<file path="src/rtl/dpd_layer_sequencer_pkg.sv">
// dpd_seq_pack: shared state encoding, layer geometry defaults and sizing helpers
package dpd_seq_pack;
  typedef enum logic [1:0] {IDLE, RUN, DRAIN, DONE} seq_state_t;
  localparam int N_FEAT = 12;
  localparam int DEF_PAR = 3;
  localparam int LAYER_SIZES [3] = '{12, 12, 2};
  // The output layer also sees the input features and the layer-0 activations
  localparam int DENSE = 24;
  localparam int DEF_FANOUT [3] = LAYER_SIZES;
  localparam int DEF_FANIN [3] = '{N_FEAT, LAYER_SIZES[0], LAYER_SIZES[1] + DENSE};
  function automatic int chunks(input int fanin, input int p);
    return (fanin + p - 1) / p;
  endfunction
  function automatic int layer_base(input int l);
    int b = 0;
    for (int k = 0; k < l; k++) b += DEF_FANOUT[k] * chunks(DEF_FANIN[k], DEF_PAR);
    return b;
  endfunction
endpackage

</file>
<file path="src/rtl/dpd_layer_sequencer_loop_counter.sv">
// dpd_loop_counter: wrap counter with enable, runtime limit and terminal flag
module dpd_loop_counter #(
  parameter int W = 4
) (
  input  logic         clk,
  input  logic         rst,
  input  logic         i_clr,
  input  logic         i_en,
  input  logic [W-1:0] i_limit,
  output logic [W-1:0] o_count,
  output logic         o_term
);
  logic [W-1:0] r_count;
  assign o_count = r_count;
  assign o_term = r_count == i_limit;
  always_ff @(posedge clk) begin
    if (rst || i_clr) r_count <= '0;
    else if (i_en) r_count <= o_term ? '0 : r_count + 1'b1;
  end
endmodule

</file>
<file path="src/rtl/dpd_layer_sequencer.sv">
// dpd_layer_sequencer: steps the shared MAC engine through every layer of one DPD sample
module dpd_layer_sequencer
  import dpd_seq_pack::*;
#(
  parameter int N_LAYERS = 3,
  parameter int FANOUT [N_LAYERS] = DEF_FANOUT,
  parameter int FANIN [N_LAYERS] = DEF_FANIN,
  parameter int PARALLEL_INPUTS = DEF_PAR,
  parameter int MAC_LAT = 2,
  parameter int ADDR_W = 7
) (
  input  logic                       clk,
  input  logic                       rst,
  input  logic                       in_valid,
  output logic                       in_ready,
  output logic                       mac_valid,
  input  logic                       mac_ready,
  output logic [1:0]                 layer_idx,
  output logic [3:0]                 neuron_idx,
  output logic [3:0]                 chunk_idx,
  output logic [ADDR_W-1:0]          w_addr,
  output logic [PARALLEL_INPUTS-1:0] lane_mask,
  output logic                       acc_first,
  output logic                       acc_last,
  output logic                       act_en,
  output logic                       out_valid,
  input  logic                       out_ready
);
  seq_state_t r_state, w_next;
  logic [7:0] r_drain;
  logic [ADDR_W-1:0] r_addr;
  logic [3:0] w_chunk, w_neuron;
  logic [1:0] w_layer;
  logic w_chunk_term, w_neuron_term, w_layer_term;
  logic w_accept, w_run, w_beat, w_layer_end, w_drain_end;
  logic [3:0] w_chunk_lim [N_LAYERS];
  logic [3:0] w_neuron_lim [N_LAYERS];
  logic [PARALLEL_INPUTS-1:0] w_tail_mask [N_LAYERS];

  for (genvar g = 0; g < N_LAYERS; g++) begin : g_tbl
    assign w_chunk_lim[g] = 4'(chunks(FANIN[g], PARALLEL_INPUTS) - 1);
    assign w_neuron_lim[g] = 4'(FANOUT[g] - 1);
    assign w_tail_mask[g] = (FANIN[g] % PARALLEL_INPUTS == 0) ? '1
      : PARALLEL_INPUTS'((1 << (FANIN[g] % PARALLEL_INPUTS)) - 1);
  end

  assign w_accept = in_valid & in_ready;
  assign w_run = r_state == RUN;
  assign w_beat = w_run & mac_ready;
  assign w_layer_end = w_beat & w_chunk_term & w_neuron_term;
  assign w_drain_end = (r_state == DRAIN) && (r_drain == 8'(MAC_LAT - 1));

  dpd_loop_counter #(.W(4)) u_chunk (
    .clk(clk), .rst(rst), .i_clr(w_accept), .i_en(w_beat),
    .i_limit(w_chunk_lim[w_layer]), .o_count(w_chunk), .o_term(w_chunk_term)
  );
  dpd_loop_counter #(.W(4)) u_neuron (
    .clk(clk), .rst(rst), .i_clr(w_accept), .i_en(w_beat & w_chunk_term),
    .i_limit(w_neuron_lim[w_layer]), .o_count(w_neuron), .o_term(w_neuron_term)
  );
  // Layer advances only once its results have landed, so it is stable through DRAIN
  dpd_loop_counter #(.W(2)) u_layer (
    .clk(clk), .rst(rst), .i_clr(w_accept), .i_en(w_drain_end),
    .i_limit(2'(N_LAYERS - 1)), .o_count(w_layer), .o_term(w_layer_term)
  );

  always_ff @(posedge clk) begin
    if (rst) r_state <= IDLE;
    else r_state <= w_next;
  end

  always_comb begin
    w_next = (r_state == IDLE) ? (in_valid ? RUN : IDLE)
      : (r_state == RUN) ? (w_layer_end ? DRAIN : RUN)
      : (r_state == DRAIN) ? (w_drain_end ? (w_layer_term ? DONE : RUN) : DRAIN)
      : (out_ready ? IDLE : DONE);
  end

  always_ff @(posedge clk) begin
    if (rst) begin
      r_drain <= '0;
      r_addr <= '0;
    end else begin
      r_drain <= (r_state == DRAIN && !w_drain_end) ? r_drain + 8'd1 : '0;
      r_addr <= w_accept ? '0 : w_beat ? r_addr + 1'b1 : r_addr;
    end
  end

  // Chunk-major loop order makes the flat weight address a plain running beat count
  always_comb begin
    in_ready = (r_state == IDLE) & ~rst;
    mac_valid = w_run;
    out_valid = r_state == DONE;
    layer_idx = w_layer;
    neuron_idx = w_neuron;
    chunk_idx = w_chunk;
    w_addr = r_addr;
    acc_first = w_run & (w_chunk == '0);
    acc_last = w_run & w_chunk_term;
    act_en = w_run & (int'(w_layer) < N_LAYERS - 1);
    lane_mask = !w_run ? '0 : w_chunk_term ? w_tail_mask[w_layer] : '1;
  end
endmodule
</file>
<file path="config.mk">
export PLATFORM = ihp-sg13g2
export DESIGN_NAME = dpd_layer_sequencer
export DESIGN_NICKNAME = d
export VERILOG_FILES = /design/src/rtl/dpd_layer_sequencer_pkg.sv /design/src/rtl/dpd_layer_sequencer_loop_counter.sv /design/src/rtl/dpd_layer_sequencer.sv
export SDC_FILE = /design/constraint.sdc
export NUM_CORES = 1
export LEC_CHECK = 0
export ABC_AREA = 1
export BUFFER_PORTS_ARGS = -buffer_cell sg13g2_buf_2
export CAP_MARGIN = 20
export CORE_ASPECT_RATIO = 1.2
export CORE_MARGIN = 22
export CORE_UTILIZATION = 55
export DETAILED_ROUTE_END_ITERATION = 7
export PLACE_DENSITY = 0.82
export SYNTH_ARGS = -nofsm -noshare
export SYNTH_HDL_FRONTEND = slang
export SYNTH_SLANG_ARGS = --single-unit
</file>
<file path="constraint.sdc">
create_clock -name clk -period 1.66 [get_ports clk]
set_input_delay 0.332 -clock clk [delete_from_list [all_inputs] [get_ports clk]]
set_output_delay 0.332 -clock clk [all_outputs]
set_load 0.02 [all_outputs]
</file>
==> results.json, run 1 <==
{
  "drt_iter0_markers": 29,
  "worst_slew_pin_slew_ns": 0.421,
  "finClkSkew_ns": 0.00301,
  "cp_slowest_cell": "dfrbpq_1",
  "max_slew_margin_pct": 83.2,
  "final_nets": 256,
  "cts_tree": "done",
  "post-synth-top-count-cell": "nor2_1",
  "crit_buf_inv": 1,
  "end_kind": "output pin",
  "hold_violations": 0,
  "path_common_cell": "nor2_1",
  "rsz0062_at_grt": "no",
  "start_util_pct": 58.1,
  "port_buffers": 30,
  "die_h_um": 119,
  "synth_area_leader_cell": "dfrbpq_1",
  "critPathLaunchType": "register",
  "grt_use_total_pct": 5.04,
  "clockBufferDepth": 2,
  "drv_fanout": 0,
  "slew_violations": 0,
  "wirelength_um": 4410,
  "worstPathMaxFanout": 5,
  "grt-ovfl-total": 0,
  "synth.distinct_cells": 23,
  "post_cts_resized": 0,
  "setup_tns_ns": 0,
  "crit_arrival_ns": 1.10,
  "r2r_slack_ns": 0.44,
  "core_um2": 4480,
  "slowest_delay_ns": 0.24,
  "outcome": "complete, no violations",
  "criticalPathCategory": "register to output pin",
  "ys.flop_type": "dfrbpq_1",
  "via_per_inst": 4.99,
  "dieArea_um2": 12700,
  "synth_seq_cells": 27,
  "synth_top_area_share_pct": 50.8,
  "wire_per_inst_um": 17.7,
  "critical_path_required_ns": 1.33,
  "fmax_ghz": 0.700,
  "clkTransAtPathRegs_ns": 0.05,
  "cp_top_family": "simple AND/OR/NAND/NOR gates",
  "ant_nets": 0,
  "htreeDepth": 2,
  "cts_hold_buf": 0,
  "gp_congestion": 0.495,
  "p_leak_nw": 95.2,
  "yosys_warnings": 1,
  "synth.avg_cell_area_um2": 13.8,
  "grt_max_degree": 9,
  "cts_inserted_buffers": 5,
  "crit_chain": "nand2_1, nor2_1, nor2_1, nor2_1, a21oi_1, buf_2",
  "ys_top_cells_by_area": "dfrbpq_1, nor2_1, nand2_1, nor3_1, inv_1",
  "fin_util_pct": 69.9,
  "cap_violations": 0,
  "cts_sinks": 27,
  "period_share_pct": 86.1,
  "n_tap_cell": 0,
  "post_route_cells_drive_above_1_share_pct": 15.6,
  "n_antenna_cell": 0,
  "irDropWorstVdd_mv": 2.44,
  "drt_pass1_iterations": 4,
  "grt_pass1_wl_um": 6960,
  "die_w_um": 107,
  "clock_latency_ns": 0.19,
  "first_global_vias": 1186,
  "power.total_mw": 1.21,
  "fp-row-count": 19,
  "synth_common_cells": "nor2_1, nand2_1, dfrbpq_1",
  "area_delta_synth_final_pct": 20.4,
  "dpl.hpwl_um": 3630,
  "period_needed_ns": 1.43,
  "power.density_nw_per_um2": 387,
  "min_path_type": "input pin to register",
  "ys_seq_area_share_pct": 50.8,
  "setup-violations-final": 0,
  "postCtsSetupRepairBufs": 0,
  "vias": 1247,
  "syn_inst": 189,
  "cts-root-buf": "buf_4",
  "ios": 31,
  "antenna_found_initial": 0,
  "drc": 0,
  "fillers": 237,
  "syn-cell-area_um2": 2600
}
[flip-flops by register name, summed over array words and instances, names as in the netlist]
signal            count
w_addr                7
r_drain               8
u_chunk.o_count       4
u_neuron.o_count      4
u_layer.o_count       2
r_state               2
[placed cells by master, fill, tap and decap left out, drive strengths merged]
| cell | instances |
|---|---|
| nor2 | 42 |
| buf | 37 |
| nand2 | 36 |
| dfrbpq | 27 |
| tiehi | 27 |
| inv | 27 |
| nor3 | 19 |
| a21oi | 11 |
| nor2b | 7 |
| nand3 | 3 |
| xnor2 | 3 |
| nor4 | 2 |
| nand4 | 2 |
| o21ai | 2 |
| or2 | 1 |
| and2 | 1 |
| nand2b | 1 |
| xor2 | 1 |
| nand3b | 1 |
[path summary, 6_finish.rpt]
kind / startpoint / to / depth (start not counted)
setup / recovery: u_chunk.o_count[0]$_SDFFE_PP0P_ / lane_mask[0] / 6
hold / removal: rst / r_state[0]$_SDFF_PP0_ / 2
setup reg to reg: r_state[1]$_SDFF_PP0_ / w_addr[1]$_SDFFE_PP0P_ / 7
hold reg to reg: r_drain[0]$_SDFF_PP0_ / r_drain[0]$_SDFF_PP0_ / 1
[power by group]
group,internal [mW],switching [mW]
clock network,0.113,0.130
registers,0.885,0.00531
logic,0.0251,0.0529
total,1.02,0.188
[cell type report]
type                       count  area (um2)  area share, %
clock inverter                 1        5.44          0.174
multi-input combinational    132        1100           35.2
timing repair buffer          32         287           9.15
clock buffer                   5        72.6           2.32
tie                           27         196           6.25
inverter                      26         147           4.69
sequential                    27        1320           42.2
[metal layers]
metal	up-vias	wire length, um	track usage [%]
Metal1	711	-	-
Metal2	522	2510	13.1
Metal3	14	1840	7.69
Metal4	0	68	0
Metal5	-	0	0
[cells by family after synthesis]
| family | after synthesis | synth area share, % |
|---|---|---|
| flops | 27 | 50.8 |
| compound gates | 13 | 4.53 |
| other cells | 1 | 0.279 |
| xor+xnor | 4 | 2.23 |
| buf+inv | 29 | 6.49 |
| simple gates | 115 | 35.6 |
[through the flow]
stage / hold WS [ns] / instance area (um2) / cells / worst slack, ns
after floorplan: 0.259 / 2790 / 215 / 0.344
after global placement: 0.287 / 3060 / 244 / 0.380
after detailed placement: 0.282 / 3060 / 244 / 0.367
after CTS: 0.263 / 3130 / 250 / 0.230
after global routing: 0.259 / 3130 / 250 / 0.126
final: 0.270 / 3130 / 250 / 0.231
Power figures use the tool's default switching activity.
==> inputs of run 2 (changes only) <==
Settings changed: CORE_UTILIZATION 55 to 25, PLACE_DENSITY 0.82 to 0.43.
==> run 2 against run 1 <==
Against the previous run: highest routed layer unchanged; fmax decreased by 0.13%; first-iteration DRC count grew 45%; clock-buffer cell count is the same; flip-flop and latch count stayed put.
==> results.json, run 2 (synthesized netlist as in run 1, its figures left out) <==
{
  "via_per_inst": 4.92,
  "slew_violations": 0,
  "outcome": "complete, no violations",
  "grt_use_total_pct": 3.41,
  "area_delta_synth_final_pct": 21.1,
  "power.density_nw_per_um2": 389,
  "die_w_um": 137,
  "post_cts_resized": 0,
  "seqPwrFrac_pct": 72.6,
  "finClkSkew_ns": 0.00351,
  "rsz0062_at_grt": "no",
  "die_h_um": 156,
  "wirelength_um": 4960,
  "netSwitchingPower_uw": 201,
  "period_needed_ns": 1.43,
  "pre_cts_slack_ns": 0.382,
  "crit_cells": 7,
  "end_kind": "output pin",
  "hold-worst-slack_ns": 0.269,
  "clock_latency_ns": 0.20,
  "grt_max_degree": 9,
  "regMostFlops": "r_drain",
  "dieArea_um2": 21400,
  "cts_inserted_buffers": 5,
  "dpl.hpwl_um": 4120,
  "ios": 31,
  "n_tap_cell": 0,
  "cts_hold_buf": 0,
  "criticalPathCategory": "register to output pin",
  "antenna_found_initial": 0,
  "worst_slew_pin_slew_ns": 0.183,
  "irDropWorstVdd_mv": 7.28,
  "period_share_pct": 86.2,
  "cp_slowest_cell": "dfrbpq_1",
  "clockBufferDepth": 2,
  "final_nets": 258,
  "drt-metal2-wl_um": 2820,
  "max_slew_margin_pct": 92.7,
  "postCtsSetupRepairBufs": 0,
  "first_global_vias": 1243,
  "min_path_cells": 2,
  "p_int_mw": 1.02,
  "fin_cells": 252,
  "combPwrFrac_pct": 6.5,
  "post_route_cells_drive_above_1_share_pct": 15.9,
  "critPathLaunchType": "register",
  "crit_chain": "buf_1, nand3_1, nand2_1, nand2_1, nor2_2, a21oi_1, buf_2",
  "power.total_mw": 1.23,
  "dpl.cell_count": 246,
  "clkTransAtPathRegs_ns": 0.05,
  "worstPathMaxFanout": 5,
  "fillers": 711,
  "setup_tns_ns": 0,
  "setup-violations-final": 0,
  "start_util_pct": 25.6,
  "slowest_delay_ns": 0.22,
  "drt_iter0_markers": 42,
  "hold_violations": 0,
  "cts-root-buf": "buf_4",
  "r2r_slack_ns": 0.49,
  "critical_path_required_ns": 1.33,
  "crit_arrival_ns": 1.10,
  "core_um2": 10200,
  "n_antenna_cell": 0,
  "path_common_cell": "nand2_1",
  "p_leak_nw": 440,
  "port_buffers": 30,
  "swShare_pct": 16.4,
  "wire_per_inst_um": 19.7,
  "ant_nets": 0,
  "crit_buf_inv": 2,
  "cap_violations": 0,
  "clkPwrFrac_pct": 20.9,
  "final_cell_mix": "nor2_1, nand2_1, buf_2",
  "drv_fanout": 0,
  "grt-ovfl-total": 0,
  "fmax_ghz": 0.699,
  "wl_metal4_um": 50,
  "layout_setup_ws_ns": 0.229,
  "cts_sinks": 27,
  "fp-row-count": 29,
  "htreeDepth": 2,
  "drt_pass1_iterations": 4,
  "layout_commonest_cell": "nor2_1",
  "vias": 1240,
  "grt_pass1_wl_um": 7860,
  "min_path_type": "input pin to register",
  "largest_register_ffs": 8,
  "metal3_length_um": 2090,
  "gp_congestion": 0.507,
  "worstRegToRegCells": 9,
  "drc": 0,
  "cp_top_family": "simple AND/OR/NAND/NOR gates",
  "cts_tree": "done"
}
[run 2: final timing paths]
kind / startpoint / end
setup reg to reg: u_layer.o_count[1]$_SDFFE_PP0P_ / u_neuron.o_count[1]$_SDFFE_PP0P_
hold reg to reg: r_drain[0]$_SDFF_PP0_ / r_drain[0]$_SDFF_PP0_
setup / recovery: u_layer.o_count[1]$_SDFFE_PP0P_ / lane_mask[0]
hold / removal: rst / r_state[0]$_SDFF_PP0_
[run 2: cell type report]
type | count | area, um2 | area share, %
timing repair buffer | 34 | 301 | 9.56
multi-input combinational | 132 | 1110 | 35.1
clock buffer | 5 | 72.6 | 2.30
sequential | 27 | 1320 | 42.0
inverter | 26 | 147 | 4.66
tie | 27 | 196 | 6.22
clock inverter | 1 | 5.44 | 0.173
[run 2: routing by layer]
layer / vias to the layer above / part of all wire, % / track usage, %
Metal1: 714 / - / -
Metal2: 512 / 57 / 9.14
Metal3: 14 / 42 / 5.08
Metal4: 0 / 1.0 / 0
Metal5: - / 0 / 0
[run 2: power groups by stage]
| stage | sequential, mW | combinational (mW) | clock (mW) |
|---|---|---|---|
| CTS | 0.888 | 0.0819 | 0.273 |
| detailed placement | 0.903 | 0.0819 | 0 |
| global placement | 0.903 | 0.0823 | 0 |
| floorplan | 0.903 | 0.0493 | 0 |
| finish | 0.889 | 0.0800 | 0.256 |
| global route | 0.887 | 0.0907 | 0.302 |
[run 2: per-stage QoR]
step	area, um2	utilization [%]
after CTS	3150	31.0
final	3150	31.0
after global placement	3070	30.2
after detailed placement	3070	30.2
after global routing	3150	31.0
after floorplan	2790	-
==> inputs of run 3 (changes only) <==
==> constraint.sdc (replaced) <==
create_clock -name clk -period 1.66 [get_ports clk]
set_input_delay 0.249 -clock clk [delete_from_list [all_inputs] [get_ports clk]]
set_output_delay 0.249 -clock clk [all_outputs]
set_load 0.02 [all_outputs]
==> run 3 against run 2 <==
Against the previous run: sequential power about the same; clock-buffer cell count stayed put; clock skew rose by 0.0031 ns; register-to-register slack got worse by 0.14 ns; flip-flop and latch count did not move; die area unchanged; combinational power shrank 2%; utilization is 0.054 points lower; critical path type unchanged; largest cell class unchanged.
==> results.json, run 3 (synthesized netlist as in run 1, its figures left out) <==
{
  "final_cell_mix": "nor2_1, nand2_1, buf_2",
  "dpl.cell_count": 245,
  "fp-row-count": 29,
  "core_um2": 10200,
  "wl_metal4_um": 20,
  "largest_register_ffs": 8,
  "fmax_ghz": 0.682,
  "dpl.hpwl_um": 4030,
  "criticalPathCategory": "register to output pin",
  "n_antenna_cell": 0,
  "cap_violations": 0,
  "critical_path_required_ns": 1.41,
  "die_h_um": 156,
  "cp_slowest_cell": "dfrbpq_1",
  "setup_tns_ns": 0,
  "clock_latency_ns": 0.20,
  "max_slew_margin_pct": 90.0,
  "period_needed_ns": 1.47,
  "post_route_cells_drive_above_1_share_pct": 16.3,
  "slew_violations": 0,
  "gp_congestion": 0.503,
  "rsz0062_at_grt": "no",
  "fillers": 705,
  "metal3_length_um": 1990,
  "area_delta_synth_final_pct": 20.9,
  "p_leak_nw": 442,
  "cts-root-buf": "buf_4",
  "crit_arrival_ns": 1.22,
  "setup-violations-final": 0,
  "path_common_cell": "nor2_1",
  "ios": 31,
  "ant_nets": 0,
  "drv_fanout": 0,
  "clkTransAtPathRegs_ns": 0.05,
  "power.density_nw_per_um2": 387,
  "drt-metal2-wl_um": 2890,
  "wire_per_inst_um": 19.5,
  "crit_buf_inv": 3,
  "htreeDepth": 2,
  "wirelength_um": 4900,
  "grt_max_degree": 9,
  "cp_top_family": "buffers and inverters",
  "cts_inserted_buffers": 5,
  "vias": 1238,
  "drt_iter0_markers": 57,
  "final_area_um2": 3150,
  "crit_chain": "buf_1, nand2_2, inv_1, nor2_1, nor2_1, nor2_1, a21oi_1, buf_2",
  "power.total_mw": 1.22,
  "finClkSkew_ns": 0.00664,
  "dpl_cell_area_um2": 3060,
  "outcome": "complete, no violations",
  "dieArea_um2": 21400,
  "grt-ovfl-total": 0,
  "irDropWorstVdd_mv": 5.84,
  "period_share_pct": 88.4,
  "min_path_type": "input pin to register",
  "cts_sinks": 27,
  "cts_tree": "done",
  "slowest_delay_ns": 0.22,
  "port_buffers": 30,
  "critPathLaunchType": "register",
  "drt_pass1_iterations": 4,
  "worstRegToRegCells": 10,
  "start_util_pct": 25.6,
  "n_tap_cell": 0,
  "fin_cells": 251,
  "postCtsSetupRepairBufs": 0,
  "crit_cells": 8,
  "final_nets": 257,
  "regMostFlops": "r_drain",
  "via_per_inst": 4.93,
  "grt_use_total_pct": 3.32,
  "hold_violations": 0,
  "min_path_cells": 2,
  "end_kind": "output pin",
  "worst_slew_pin_slew_ns": 0.251,
  "first_global_vias": 1290,
  "clockBufferDepth": 2,
  "worstPathMaxFanout": 6,
  "die_w_um": 137,
  "drc": 0,
  "antenna_found_initial": 0,
  "grt_pass1_wl_um": 7940,
  "layout_commonest_cell": "nor2_1"
}
[run 3: changes by cell type in the layout (fill, tap and decap cells not counted)]
cell / change
buf_2: +1
nor2_1: +1
nor2_2: -1
nand2_1: -1
nand2_2: +1
buf_1: -2
[run 3: worst paths after layout]
path / startpoint / to / slack, ns
setup / recovery: u_layer.o_count[1]$_SDFFE_PP0P_ / lane_mask[1] / 0.19
hold / removal: rst / r_state[0]$_SDFF_PP0_ / 0.18
setup reg to reg: u_layer.o_count[1]$_SDFFE_PP0P_ / u_neuron.o_count[2]$_SDFFE_PP0P_ / 0.35
hold reg to reg: r_drain[0]$_SDFF_PP0_ / r_drain[0]$_SDFF_PP0_ / 0.29
[run 3: power breakdown]
group / internal (mW) / switching [mW]
Clock: 0.113 / 0.137
Combinational: 0.0256 / 0.0527
Sequential: 0.885 / 0.00525
Total: 1.02 / 0.195
[run 3: stage by stage]
stage | utilization, % | hold slack (ns) | setup slack (ns)
after floorplan | - | 0.259 | 0.427
after CTS | 30.9 | 0.172 | 0.106
after global routing | 31.0 | 0.176 | 0.0333
after global placement | 30.2 | 0.284 | 0.253
after detailed placement | 30.2 | 0.284 | 0.312
final | 31.0 | 0.184 | 0.193
[run 3: layout make-up]
class / count / area (um2) / share of cell area [%]
clock buffers: 5 / 72.6 / 2.31
inverters: 26 / 147 / 4.67
multi-input cells: 132 / 1110 / 35.2
flip-flops and latches: 27 / 1320 / 42.0
clock inverters: 1 / 5.44 / 0.173
tie cells: 27 / 196 / 6.23
repair buffers: 33 / 296 / 9.40
[run 3: per-layer routing]
layer,track usage [%],vias up,share of wire [%]
Metal1,-,711,-
Metal2,8.87,520,59
Metal4,0,0,0.41
Metal3,4.97,7,41
Metal5,0,-,0
[run 3: timing repair]
action / CTS / global route
gates resized for setup: 0 / 1
endpoints found under the setup margin: 0 / 3
hold buffers: 0 / 0
